File: src/rtl/snake_game_ctrl.sv
// Snake game session controller: life-cycle FSM, score-scaled move tick,
// and a 2-deep turn request queue feeding snake_direction.
//
// state | meaning
// IDLE  | waiting for first start, no ticks
// PLAY  | counting toward game_tick, turn requests queued
// PAUSE | counter frozen, turn requests ignored
// OVER  | datapath reported game over, queue flushed, waiting for restart
module snake_game_ctrl #(
  parameter int unsigned BASE_TICK = 10000000,
  parameter int unsigned STEP_TICK = 500000,
  parameter int unsigned MIN_TICK  = 2000000,
  parameter int unsigned CNT_W     = 24
) (
  input  logic       clk_100MHz,
  input  logic       reset,
  input  logic       btn_start,
  input  logic       btn_pause,
  input  logic       btn_up,
  input  logic       btn_down,
  input  logic       btn_left,
  input  logic       btn_right,
  input  logic       game_over,
  input  logic [7:0] score,
  output logic       game_tick,
  output logic [1:0] snake_direction,
  output logic       game_rst,
  output logic [1:0] state
);

  typedef enum logic [1:0] {
    IDLE  = 2'b00,
    PLAY  = 2'b01,
    PAUSE = 2'b10,
    OVER  = 2'b11
  } state_t;

  localparam logic [31:0] BASE_W  = 32'(BASE_TICK);
  localparam logic [31:0] MIN_W   = 32'(MIN_TICK);
  localparam logic [31:0] STEP_W  = 32'(STEP_TICK);
  localparam logic [31:0] SPAN_W  = BASE_W - MIN_W;
  localparam logic [CNT_W-1:0] CNT_ONE = CNT_W'(1);

  state_t           state_q, state_d;
  logic [CNT_W-1:0] cnt_q, cnt_d;
  logic [1:0]       dir_q, dir_d;
  logic             rst_q, rst_d;
  logic [1:0]       q0_q, q0_d, q1_q, q1_d;
  logic [1:0]       qcnt_q, qcnt_d;
  logic [5:0]       prev_q, prev_d;

  logic [5:0]  btn_now, btn_edge;
  logic        st_e, pa_e, up_e, dn_e, lf_e, rt_e;
  logic [31:0] reduce, period;
  logic        due, flush, restart;
  logic [1:0]  req, ref_dir, newest;
  logic        req_v, pop, push;

  assign btn_now  = {btn_start, btn_pause, btn_up, btn_down, btn_left, btn_right};
  assign prev_d   = btn_now;
  assign btn_edge = btn_now & ~prev_q;
  assign {st_e, pa_e, up_e, dn_e, lf_e, rt_e} = btn_edge;

  // Tick period from score; the subtraction is only taken when it stays above the floor.
  always_comb begin
    reduce = 32'(score) * STEP_W;
    if (reduce >= SPAN_W) period = MIN_W;
    else                  period = BASE_W - reduce;
    due = (32'(cnt_q) >= (period - 32'd1));
  end

  // Life-cycle next state, tick counter and tick strobe.
  always_comb begin
    state_d   = state_q;
    cnt_d     = cnt_q;
    rst_d     = 1'b0;
    game_tick = 1'b0;
    flush     = 1'b0;
    restart   = 1'b0;
    case (state_q)
      IDLE: if (st_e) restart = 1'b1;
      PLAY: begin
        if (game_over)   state_d = OVER;
        else if (pa_e)   state_d = PAUSE;
        else if (due) begin
          game_tick = 1'b1;
          cnt_d     = '0;
        end else         cnt_d = cnt_q + CNT_ONE;
      end
      PAUSE: begin
        if (st_e) restart = 1'b1;
        else if (pa_e) begin
          // Counting restarts in the resume cycle itself.
          state_d = PLAY;
          cnt_d   = cnt_q + CNT_ONE;
        end
      end
      OVER: begin
        flush = 1'b1;
        if (st_e) restart = 1'b1;
      end
      default: state_d = IDLE;
    endcase
    if (restart) begin
      state_d = PLAY;
      cnt_d   = '0;
      rst_d   = 1'b1;
      flush   = 1'b1;
    end
  end

  // Turn request filtering and the 2-entry FIFO; the head is applied on tick.
  always_comb begin
    req_v = up_e | dn_e | lf_e | rt_e;
    if (up_e)      req = 2'b01;
    else if (dn_e) req = 2'b11;
    else if (lf_e) req = 2'b10;
    else           req = 2'b00;
    newest  = (qcnt_q == 2'd2) ? q1_q : q0_q;
    ref_dir = (qcnt_q != 2'd0) ? newest : dir_q;
    pop     = game_tick && (qcnt_q != 2'd0);
    push    = (state_q == PLAY) && req_v && (req != ref_dir) &&
              (req != (ref_dir ^ 2'b10)) && ((qcnt_q != 2'd2) || pop);
    dir_d  = dir_q;
    q0_d   = q0_q;
    q1_d   = q1_q;
    qcnt_d = qcnt_q;
    if (pop) dir_d = q0_q;
    if (restart) dir_d = 2'b00;
    if (flush) qcnt_d = 2'd0;
    else begin
      case ({push, pop})
        2'b10: begin
          if (qcnt_q == 2'd0) q0_d = req;
          else                q1_d = req;
          qcnt_d = qcnt_q + 2'd1;
        end
        2'b01: begin
          q0_d   = q1_q;
          qcnt_d = qcnt_q - 2'd1;
        end
        2'b11: begin
          if (qcnt_q == 2'd1) q0_d = req;
          else begin
            q0_d = q1_q;
            q1_d = req;
          end
        end
        default: ;
      endcase
    end
  end

  // State register with asynchronous reset.
  always_ff @(posedge clk_100MHz or posedge reset) begin
    if (reset) begin
      state_q <= IDLE;
      cnt_q   <= '0;
      dir_q   <= 2'b00;
      rst_q   <= 1'b0;
      q0_q    <= 2'b00;
      q1_q    <= 2'b00;
      qcnt_q  <= 2'd0;
      prev_q  <= '0;
    end else begin
      state_q <= state_d;
      cnt_q   <= cnt_d;
      dir_q   <= dir_d;
      rst_q   <= rst_d;
      q0_q    <= q0_d;
      q1_q    <= q1_d;
      qcnt_q  <= qcnt_d;
      prev_q  <= prev_d;
    end
  end

  assign snake_direction = dir_q;
  assign game_rst        = rst_q;
  assign state           = state_q;

endmodule

File: config.mk
export PLATFORM = asap7
export DESIGN_NAME = snake_game_ctrl
export DESIGN_NICKNAME = d
export VERILOG_FILES = /design/src/rtl/snake_game_ctrl.sv
export SDC_FILE = /design/constraint.sdc
export NUM_CORES = 1
export LEC_CHECK = 0
export BUFFER_PORTS_ARGS = -buffer_cell BUFx3_ASAP7_75t_R
export CAP_MARGIN = 10
export CORE_AREA = 1 1 21.3 15.5
export CORNER = BC
export CTS_CLUSTER_SIZE = 10
export DETAILED_ROUTE_END_ITERATION = 8
export DIE_AREA = 0 0 22.3 16.5
export PLACE_DENSITY_LB_ADDON = 0.25
export SLEW_MARGIN = 20
export SYNTH_ARGS = -nofsm -noshare
export SYNTH_HDL_FRONTEND = slang
export SYNTH_SLANG_ARGS = --single-unit
File: constraint.sdc
# times in ps, capacitances in fF
create_clock -name clk_100MHz -period 1084 [get_ports clk_100MHz]
set_input_delay 108.4 -clock clk_100MHz [delete_from_list [all_inputs] [get_ports clk_100MHz]]
set_output_delay 108.4 -clock clk_100MHz [all_outputs]
set_load 1 [all_outputs]
Yosys cells after proc, flatten, opt, wreduce, memory -nomap -nowiden:

Index checks and enable logic that the tools add are counted.

* magnitude comparators: 2
* add/sub/neg operators: 5
* divide/modulo/power cells: 0
* eq/ne operators: 19
* reductions and logical operators: 19
* $mul: 1
* bitwise logic cells: 7
* mux-type cells: 38
* shift operators: 0

Operator list (number)
* 24-bit 2-to-1 mux: 6
* 24-bit case mux with 2 select lines: 1
* 2-bit 2-to-1 mux: 17
* 24-bit by 32-bit greater-or-equal comparator with 1-bit output: 1
* 32-bit 2-to-1 mux: 1
* 32-bit by 1-bit subtractor with 32-bit output, second input constant: 1
* 24-bit by 27-bit subtractor with 28-bit output, first input constant: 1
* 27-bit by 23-bit greater-or-equal comparator with 1-bit output, second input constant: 1
* 24-bit by 1-bit adder with 24-bit output, second input constant: 1
* 8-bit by 14-bit multiplier with 22-bit output, second input constant: 1
* 3-bit inequality test, second input constant: 4
* 2-bit case mux with 2 select lines: 3
* 2-bit == test, second input constant: 5
* 1-bit 2-to-1 mux: 9
* 3-bit nonzero test: 3
* 2-bit inequality test, second input constant: 4
* 4-bit AND reduction: 2
* 6-bit bitwise AND: 1
* 2-bit by 1-bit == test with 1-bit output, second input constant: 3
* 6-bit NOT: 1
* 2-bit case mux with 3 select lines: 1
* 2-bit nonzero test: 3
* 1-bit logical AND: 5
* 5-bit AND reduction: 1
* other kinds (10): 15

* latch bits: 0
* bits in read-only memories: 0
* memory bits (writable): 0
* input bits: 17
* memories: 0
* output and inout port bits: 6
* register bits after elaboration: 41
* logic and storage cells: 99

Depth between registers and ports, before layout:

Gate-level depths: netlist (run 1).

* depth after elaboration: 15
* depth in mapped cells: 31
* depth with buffers taken out: 25

Worst setup path after synthesis (run 1):

No wires, ideal clock.

* path kind: input -> output
* start point: input score[2]
* end point: output game_tick
* path buffers: 4
* cell stages on the path: 25
* slack: 188.2 ps
* data arrival time: 787.4 ps
* data required time: 975.6 ps
* cell sequence: BUFx2 > INVx1 > BUFx2 > FAx1 > BUFx2 > XNOR2x2 > FAx1 > FAx1 > INVx1 > OR3x1 > AO21x1 > OA211x2 > NAND3x1 > AO21x1 > AND5x1 > NOR3x1 > AO221x2 > BUFx3 > OAI21x1 > AND5x1 > AND3x1 > AOI221x1 > AO21x1 > AND2x2 > INVx2

* word-level cells in the longest chain between the ends: 9
* elaborated cells between the ends (all ways): 10
* classes of those cells: add/sub: 2; mul: 1; order compare: 2; mux: 5

RTL lines
* start: declaration: line 24 `input logic [7:0] score,`
* 8-bit by 14-bit multiplier with 22-bit output (*): line 66 `reduce = 32'(score) * STEP_W;`
* 24-bit by 27-bit subtractor with 28-bit output or 27-bit by 23-bit greater-or-equal comparator with 1-bit output (tied branches): line 68, 67
* 32-bit 2-to-1 mux (*): line 67 `if (reduce >= SPAN_W) period = MIN_W;`
* 32-bit by 1-bit subtractor with 32-bit output (*): line 69 `due = (32'(cnt_q) >= (period - 32'd1));`
* 24-bit by 32-bit greater-or-equal comparator with 1-bit output (*): line 69
* 1-bit 2-to-1 mux (*): line 85 `else if (due) begin`
* 1-bit 2-to-1 mux (*): line 84 `else if (pa_e) state_d = PAUSE;`
* 1-bit 2-to-1 mux (*): line 83 `if (game_over) state_d = OVER;`
* 1-bit 2-to-1 mux (*): line 80 `case (state_q)`
* end: declaration: line 25 `output logic game_tick,`

Every way passes the cells marked *; elsewhere a longest branch is shown, timed or not.

Worst setup path after layout (run 1):

* start point: input score[3]
* end point: output game_tick

The elaborated chain is that of the path after synthesis.

==> results of run 1 <==
## worst paths after layout
kind | to | slack, ps
max | game_tick | 49
min | q1_q[0]$_DFFE_PP0P_ | 43
max reg2reg | cnt_q[22]$_DFFE_PP0P_ | 619
min reg2reg | q1_q[0]$_DFFE_PP0P_ | 43
max in group asynchronous | cnt_q[20]$_DFFE_PP0P_ | 961
min in group asynchronous | cnt_q[9]$_DFFE_PP0P_ | 88
## area by class of cell
cell class	count	area share, %
inverter	67	2.84
timing repair buffer	32	2.69
clock buffer	6	0.658
multi-input combinational	664	74.1
tap	106	2.97
clock inverter	1	0.0839
tie	41	1.72
sequential	41	14.9
## kinds of logic after synthesis
group	after synthesis	share of synthesized area, %
adders and majority gates	15	2.70
other	1	0.0438
AOI/OAI and AO/OA	272	34.6
xor gates and xnor gates	60	9.66
and+or+nand+nor	317	30.4
DFF	41	15.6
buffers and inverters	119	7.04
## power breakdown
group	switching [mW]	total, mW	leakage [nW]	internal [mW]
Clock	0.0200	0.0358	0.598	0.0158
Combinational	0.207	0.381	57.3	0.174
Sequential	0.0275	0.0988	4.43	0.0714
Total	0.255	0.516	62.3	0.261
## state kept, by name (all words and copies together), names as in the netlist
signal	cells
cnt_q	24
game_rst	1
prev_q	6
q0_q	2
q1_q	2
qcnt_q	2
snake_direction	2
state	2
## cell usage after synthesis (all sizes together)
| library cell | instances |
|---|---|
| AND2 | 45 |
| NAND2 | 60 |
| TIEHI | 1 |
| OA22 | 5 |
| OR3 | 53 |
| NAND3 | 14 |
| DFFASRHQN | 41 |
| BUF | 52 |
| NOR3 | 5 |
| AO22 | 13 |
| AOI21 | 13 |
| AND4 | 20 |
| AO211 | 12 |
| OA31 | 3 |
| OAI21 | 31 |
| AO31 | 10 |
| AO32 | 11 |
| AO21 | 77 |
| OR2 | 27 |
| INV | 67 |
| FA | 10 |
| AND3 | 24 |
| NOR2 | 29 |
| OR4 | 19 |
| OAI22 | 3 |
| OA211 | 11 |
| XNOR2 | 42 |
| AO221 | 19 |
| MAJ | 5 |
| XOR2 | 18 |
| AOI221 | 4 |
| AOI22 | 24 |
| AND5 | 13 |
| AOI211 | 10 |
| OR5 | 8 |
| OA21 | 26 |
## worst max-delay path: stages
cell,delay (ps)
BUFx3,27
INVx1,42
FAx1,89
BUFx3,27
INVx1,21
OR3x1,33
NAND2x1,15
XNOR2x2,27
FAx1,16
BUFx3,23
INVx1,24
AND5x1,24
OR4x1,23
OR4x1,56
AND4x1,35
OA21x2,22
AO21x1,14
AO221x1,22
AO221x2,58
OR2x2,36
AO221x1,22
OA211x2,25
OR4x1,31
AO21x1,22
AND2x2,21
INVx2,15
BUFx3,16
## repair_timing
| action | in CTS | in global routing |
|---|---|---|
| resized for setup | 0 | 0 |
| endpoints found under the hold margin | 0 | 0 |
| endpoints found under the setup margin | 0 | 1 |
| setup buffers | 0 | 3 |
## placed cells by master (no fill, tap or decap), types with 2 or more instances in the layout
| master | count |
|---|---|
| AO21x1 | 77 |
| NOR3x1 | 5 |
| OR4x1 | 19 |
| NAND3x1 | 14 |
| AND2x2 | 45 |
| OA22x2 | 5 |
| FAx1 | 10 |
| OR5x1 | 8 |
| NAND2x1 | 60 |
| AO32x1 | 11 |
| INVx1 | 65 |
| AO22x1 | 13 |
| INVx2 | 2 |
| AOI21x1 | 13 |
| OA21x2 | 26 |
| AO221x1 | 18 |
| AND5x1 | 13 |
| NOR2x1 | 29 |
| OR3x1 | 52 |
| OAI21x1 | 31 |
| XNOR2x1 | 2 |
| OA31x2 | 3 |
| OAI22x1 | 3 |
| BUFx3 | 32 |
| AO211x2 | 12 |
| AOI221x1 | 4 |
| MAJx2 | 5 |
| DFFASRHQNx1 | 41 |
| OR2x2 | 27 |
| AND3x1 | 24 |
| XOR2x2 | 18 |
| AND4x1 | 20 |
| AOI211x1 | 10 |
| OA211x2 | 11 |
| XNOR2x2 | 40 |
| AOI22x1 | 24 |
| TIEHIx1 | 41 |
| BUFx4 | 5 |
| AO31x2 | 10 |
## routing by layer
metal	track usage (%)	share of wire (%)
M2	20.8	50
M3	11.8	42
M4	1.16	7.5
M5	0.452	0.65
M6	0	0
M7	0	0
==> flow_summary.json, run 1 <==
{
  "cts-hold-fix-buffers": 0,
  "overflow": 0,
  "syn_inst": 825,
  "core_area_um2": 290,
  "crit_required_ps": 976,
  "power.total_mw": 0.516,
  "fillers": 1410,
  "routed_wirelength_um": 2150,
  "min_period_ps": 1035,
  "multi_input_area_um2": 77.3,
  "finalSetupViolCount": 0,
  "pre_cts_ws_ps": 17.3,
  "seqCellArea_um2": 15.5,
  "p_leak_nw": 62.3,
  "status": "finished, final reports clean",
  "r2r_start": "cnt_q[0]$_DFFE_PP0P_",
  "critPathKind": "input port to primary output",
  "antenna_left": 0,
  "wl_per_cell_um": 2.24,
  "dieHeight_um": 16.5,
  "wl_m4_um": 161,
  "vias": 7820,
  "maxCapViolations": 0,
  "fmax_mhz": 966,
  "dp_cells": 948,
  "design_area_um2": 104,
  "holdCritStartpoint": "q1_q[0]$_DFFE_PP0P_",
  "clkTransAtPathRegs_ps": 18,
  "grt_pass1_vias": 6626,
  "report.final.slew_viol_count": 0,
  "fin_crit_sh_pct": 95.5,
  "cts_buffers": 5,
  "wl_m2_um": 1070,
  "place_area_um2": 103,
  "finalHoldViolations": 0,
  "drive_gt1_share_pct": 28.8,
  "synth.yosys.seq_area_share_pct": 15.6,
  "fin_ws_ps": 49.0,
  "diodes": 0,
  "ir_drop_mv": 1.14,
  "cts_sinks": 41,
  "worstPathArrival_ps": 927,
  "cts_tree": "built",
  "die_x_um": 22.3,
  "die_area_um2": 368,
  "synth_top_area_cell": "DFFASRHQNx1",
  "firstDrtPassIters": 4,
  "place_hpwl_um": 1650,
  "critPathMaxFanout": 32,
  "slew_headroom_pct": 40.2,
  "root_buffer": "BUFx4",
  "cp-end-kind": "primary output",
  "synth_warnings": 1,
  "syn_area_um2": 99.9,
  "portBuffers": 22,
  "clock_skew_ps": 3.18,
  "hold_depth": 1,
  "cts_buffer_depth": 2,
  "io_pins": 23,
  "critPathLaunch": "score[3]",
  "final_util_pct": 36.0,
  "nNetsFinal": 879,
  "avgSynthCellArea_um2": 0.121,
  "drcViolationCount": 0,
  "row_count": 53,
  "start_kind": "input port",
  "initial_utilization_pct": 34.5,
  "htree_levels": 2,
  "synth_top_area_share_pct": 15.6,
  "gp_congestion": 0.594,
  "yosysUniqueCellTypes": 42,
  "final.setup.tns_ps": 0,
  "whs_ps": 42.9,
  "stdcell_count": 958,
  "vias_per_cell": 8.16,
  "area_growth_pct": 4.35,
  "powerDensity_nw_per_um2": 4950,
  "synth-seq-cells": 41,
  "drt-initial-drc-count": 253,
  "min_path_type": "flip-flop to flip-flop",
  "grt_max_degree": 42,
  "rsz0062_at_grt": "false",
  "tightest_slew_ps": 191,
  "grt_pass1_wl_um": 3450,
  "dr_wl_m3_um": 899,
  "grt.total_usage_pct": 7.03,
  "r2r_cells": 16,
  "worstSkewPairLatency_ps": 43,
  "synth_area_leaders": "DFFASRHQNx1, AO21x1, XNOR2x2"
}
No activity file was read; power rests on OpenSTA's default activity.
==> inputs of run 2 (changes only) <==
Settings changed: SLEW_MARGIN 20 to not set.
Clock period 1084 ps to 1150 ps, I/O delays scaled along.
==> run 2 against run 1 <==
Net effect: clock-buffer cell count increased by 1; combinational power decreased by 6.6%; critical path depth decreased by 4; utilization decreased by 0.13 points; power decreased by 6.3%; via count increased by 0.87%; die area unchanged; routed wire length about the same; sequential share of layout area increased by 0.054 points; clock skew decreased by 0.30 ps; worst hold slack got worse by 0.54 ps; first-iteration DRC count decreased by 14%; critical endpoint unchanged; highest routed layer unchanged.
==> flow_summary.json, run 2 (synthesis gave the netlist of run 1 again) <==
{
  "r2r_slack_ps": 688,
  "initial_utilization_pct": 34.5,
  "power.total_mw": 0.484,
  "rsz0062_at_grt": "false",
  "overflow": 0,
  "slowest_delay_ps": 112,
  "critPathKind": "input port to primary output",
  "maxCapViolations": 0,
  "nNetsFinal": 874,
  "fmax_mhz": 929,
  "crit_required_ps": 1035,
  "place_hpwl_um": 1620,
  "vias": 7888,
  "grt_max_degree": 42,
  "hold_depth": 1,
  "min_to": "q1_q[0]$_DFFE_PP0P_",
  "rr_endpoint": "cnt_q[23]$_DFFE_PP0P_",
  "holdCritStartpoint": "q1_q[0]$_DFFE_PP0P_",
  "start_kind": "input port",
  "cts_sinks": 41,
  "cp-end-kind": "primary output",
  "dp_cells": 946,
  "clock_skew_ps": 2.88,
  "cts_tree": "built",
  "layout_commonest_cell": "AO21x1",
  "area_growth_pct": 3.97,
  "whs_ps": 42.3,
  "largestRegisters": "cnt_q (24), prev_q (6)",
  "ir_drop_mv": 0.924,
  "critPathMaxFanout": 32,
  "root_buffer": "BUFx4",
  "tightest_slew_ps": 198,
  "min_period_ps": 1076,
  "dieHeight_um": 16.5,
  "diodes": 0,
  "row_count": 53,
  "top_register": "cnt_q",
  "place_area_um2": 103,
  "slew_headroom_pct": 38.0,
  "clkTransAtPathRegs_ps": 18,
  "crit_slowest_cell": "FAx1",
  "r2r_start": "cnt_q[0]$_DFFE_PP0P_",
  "final.setup.tns_ps": 0,
  "grt_pass1_wl_um": 3380,
  "drcViolationCount": 0,
  "fin_ws_ps": 73.7,
  "drive_gt1_share_pct": 28.4,
  "worstPathArrival_ps": 961,
  "postCtsSetupRepairBufs": 0,
  "mostFrequentLayoutCells": "AO21x1, INVx1, NAND2x1",
  "final_util_pct": 35.8,
  "cts_buffers": 5,
  "finalSetupViolCount": 0,
  "powerDensity_nw_per_um2": 4660,
  "antenna_left": 0,
  "die_x_um": 22.3,
  "p_leak_nw": 61.9,
  "die_area_um2": 368,
  "pre_cts_ws_ps": 82.4,
  "cts-hold-fix-buffers": 0,
  "gp_congestion": 0.577,
  "design_area_um2": 104,
  "status": "finished, final reports clean",
  "finalHoldViolations": 0,
  "drt-initial-drc-count": 217,
  "fin_crit_sh_pct": 93.6,
  "min_path_type": "flip-flop to flip-flop",
  "cts_buffer_depth": 2,
  "vias_per_cell": 8.27,
  "crit_chain": "BUFx3 > INVx1 > FAx1 > BUFx3 > AND2x2 > FAx1 > INVx1 > AND5x1 > OR4x1 > OR4x1 > AND4x1 > AO211x2 > AND4x1 > AO21x1 > AO221x2 > NOR2x1 > OR2x2 > OA211x2 > OR4x1 > AO21x1 > AND2x2 > INVx2 > BUFx3",
  "worstSkewPairLatency_ps": 43,
  "cts-resized-gates": 0,
  "grt.total_usage_pct": 6.90,
  "grt_pass1_vias": 6640,
  "core_area_um2": 290,
  "wl_per_cell_um": 2.25,
  "report.final.slew_viol_count": 0,
  "routed_wirelength_um": 2150,
  "portBuffers": 22,
  "firstDrtPassIters": 4,
  "stdcell_count": 954,
  "largest_reg_flops": 24,
  "r2r_cells": 16,
  "io_pins": 23,
  "htree_levels": 2
}
[run 2: cell count changes in the layout (fill, tap and decap cells not counted)]
cell,before,now
INVx3,0,1
BUFx2,0,1
INVx4,1,0
BUFx3,32,27
[run 2: worst max-delay path by stage]
stage	startpoint	endpoint	slack, ps	cells after the start
2_1_floorplan	score[2]	game_tick	241	25
3_3_place_gp	score[3]	game_tick	94	23
3_5_place_dp	score[3]	game_tick	82	23
4_1_cts	score[3]	game_tick	81	23
5_1_grt	score[3]	game_tick	40	23
6_report	score[3]	game_tick	74	23
[run 2: area by class of cell]
| cell class | instances | area, um2 |
|---|---|---|
| clock inverters | 1 | 0.0729 |
| flip-flops and latches | 41 | 15.5 |
| repair buffers | 27 | 2.36 |
| well taps | 106 | 3.09 |
| inverters | 67 | 2.96 |
| fillers | 1434 | 186 |
| clock buffers | 7 | 0.758 |
| tie cells | 41 | 1.79 |
| multi-input cells | 664 | 77.3 |
[run 2: critical path: cells and delay by family]
kind            cells  cell delay (ps)
simple gates       10              293
compound gates      5              143
fa+ha+maj           2              200
buf+inv             6              186
[run 2: layer usage]
metal,part of all wire (%),vias to the layer above,global-route usage (%),routed length [um]
M1,-,3008,-,-
M2,50,4485,19.9,1080
M3,42,372,12.0,908
M4,6.5,23,0.980,139
M5,0.88,0,0.632,19
M6,0,0,0,0
M7,0,-,0,0
[run 2: power breakdown]
group	internal, mW	switching, mW
registers	0.0673	0.0260
clock network	0.0159	0.0186
logic	0.161	0.195
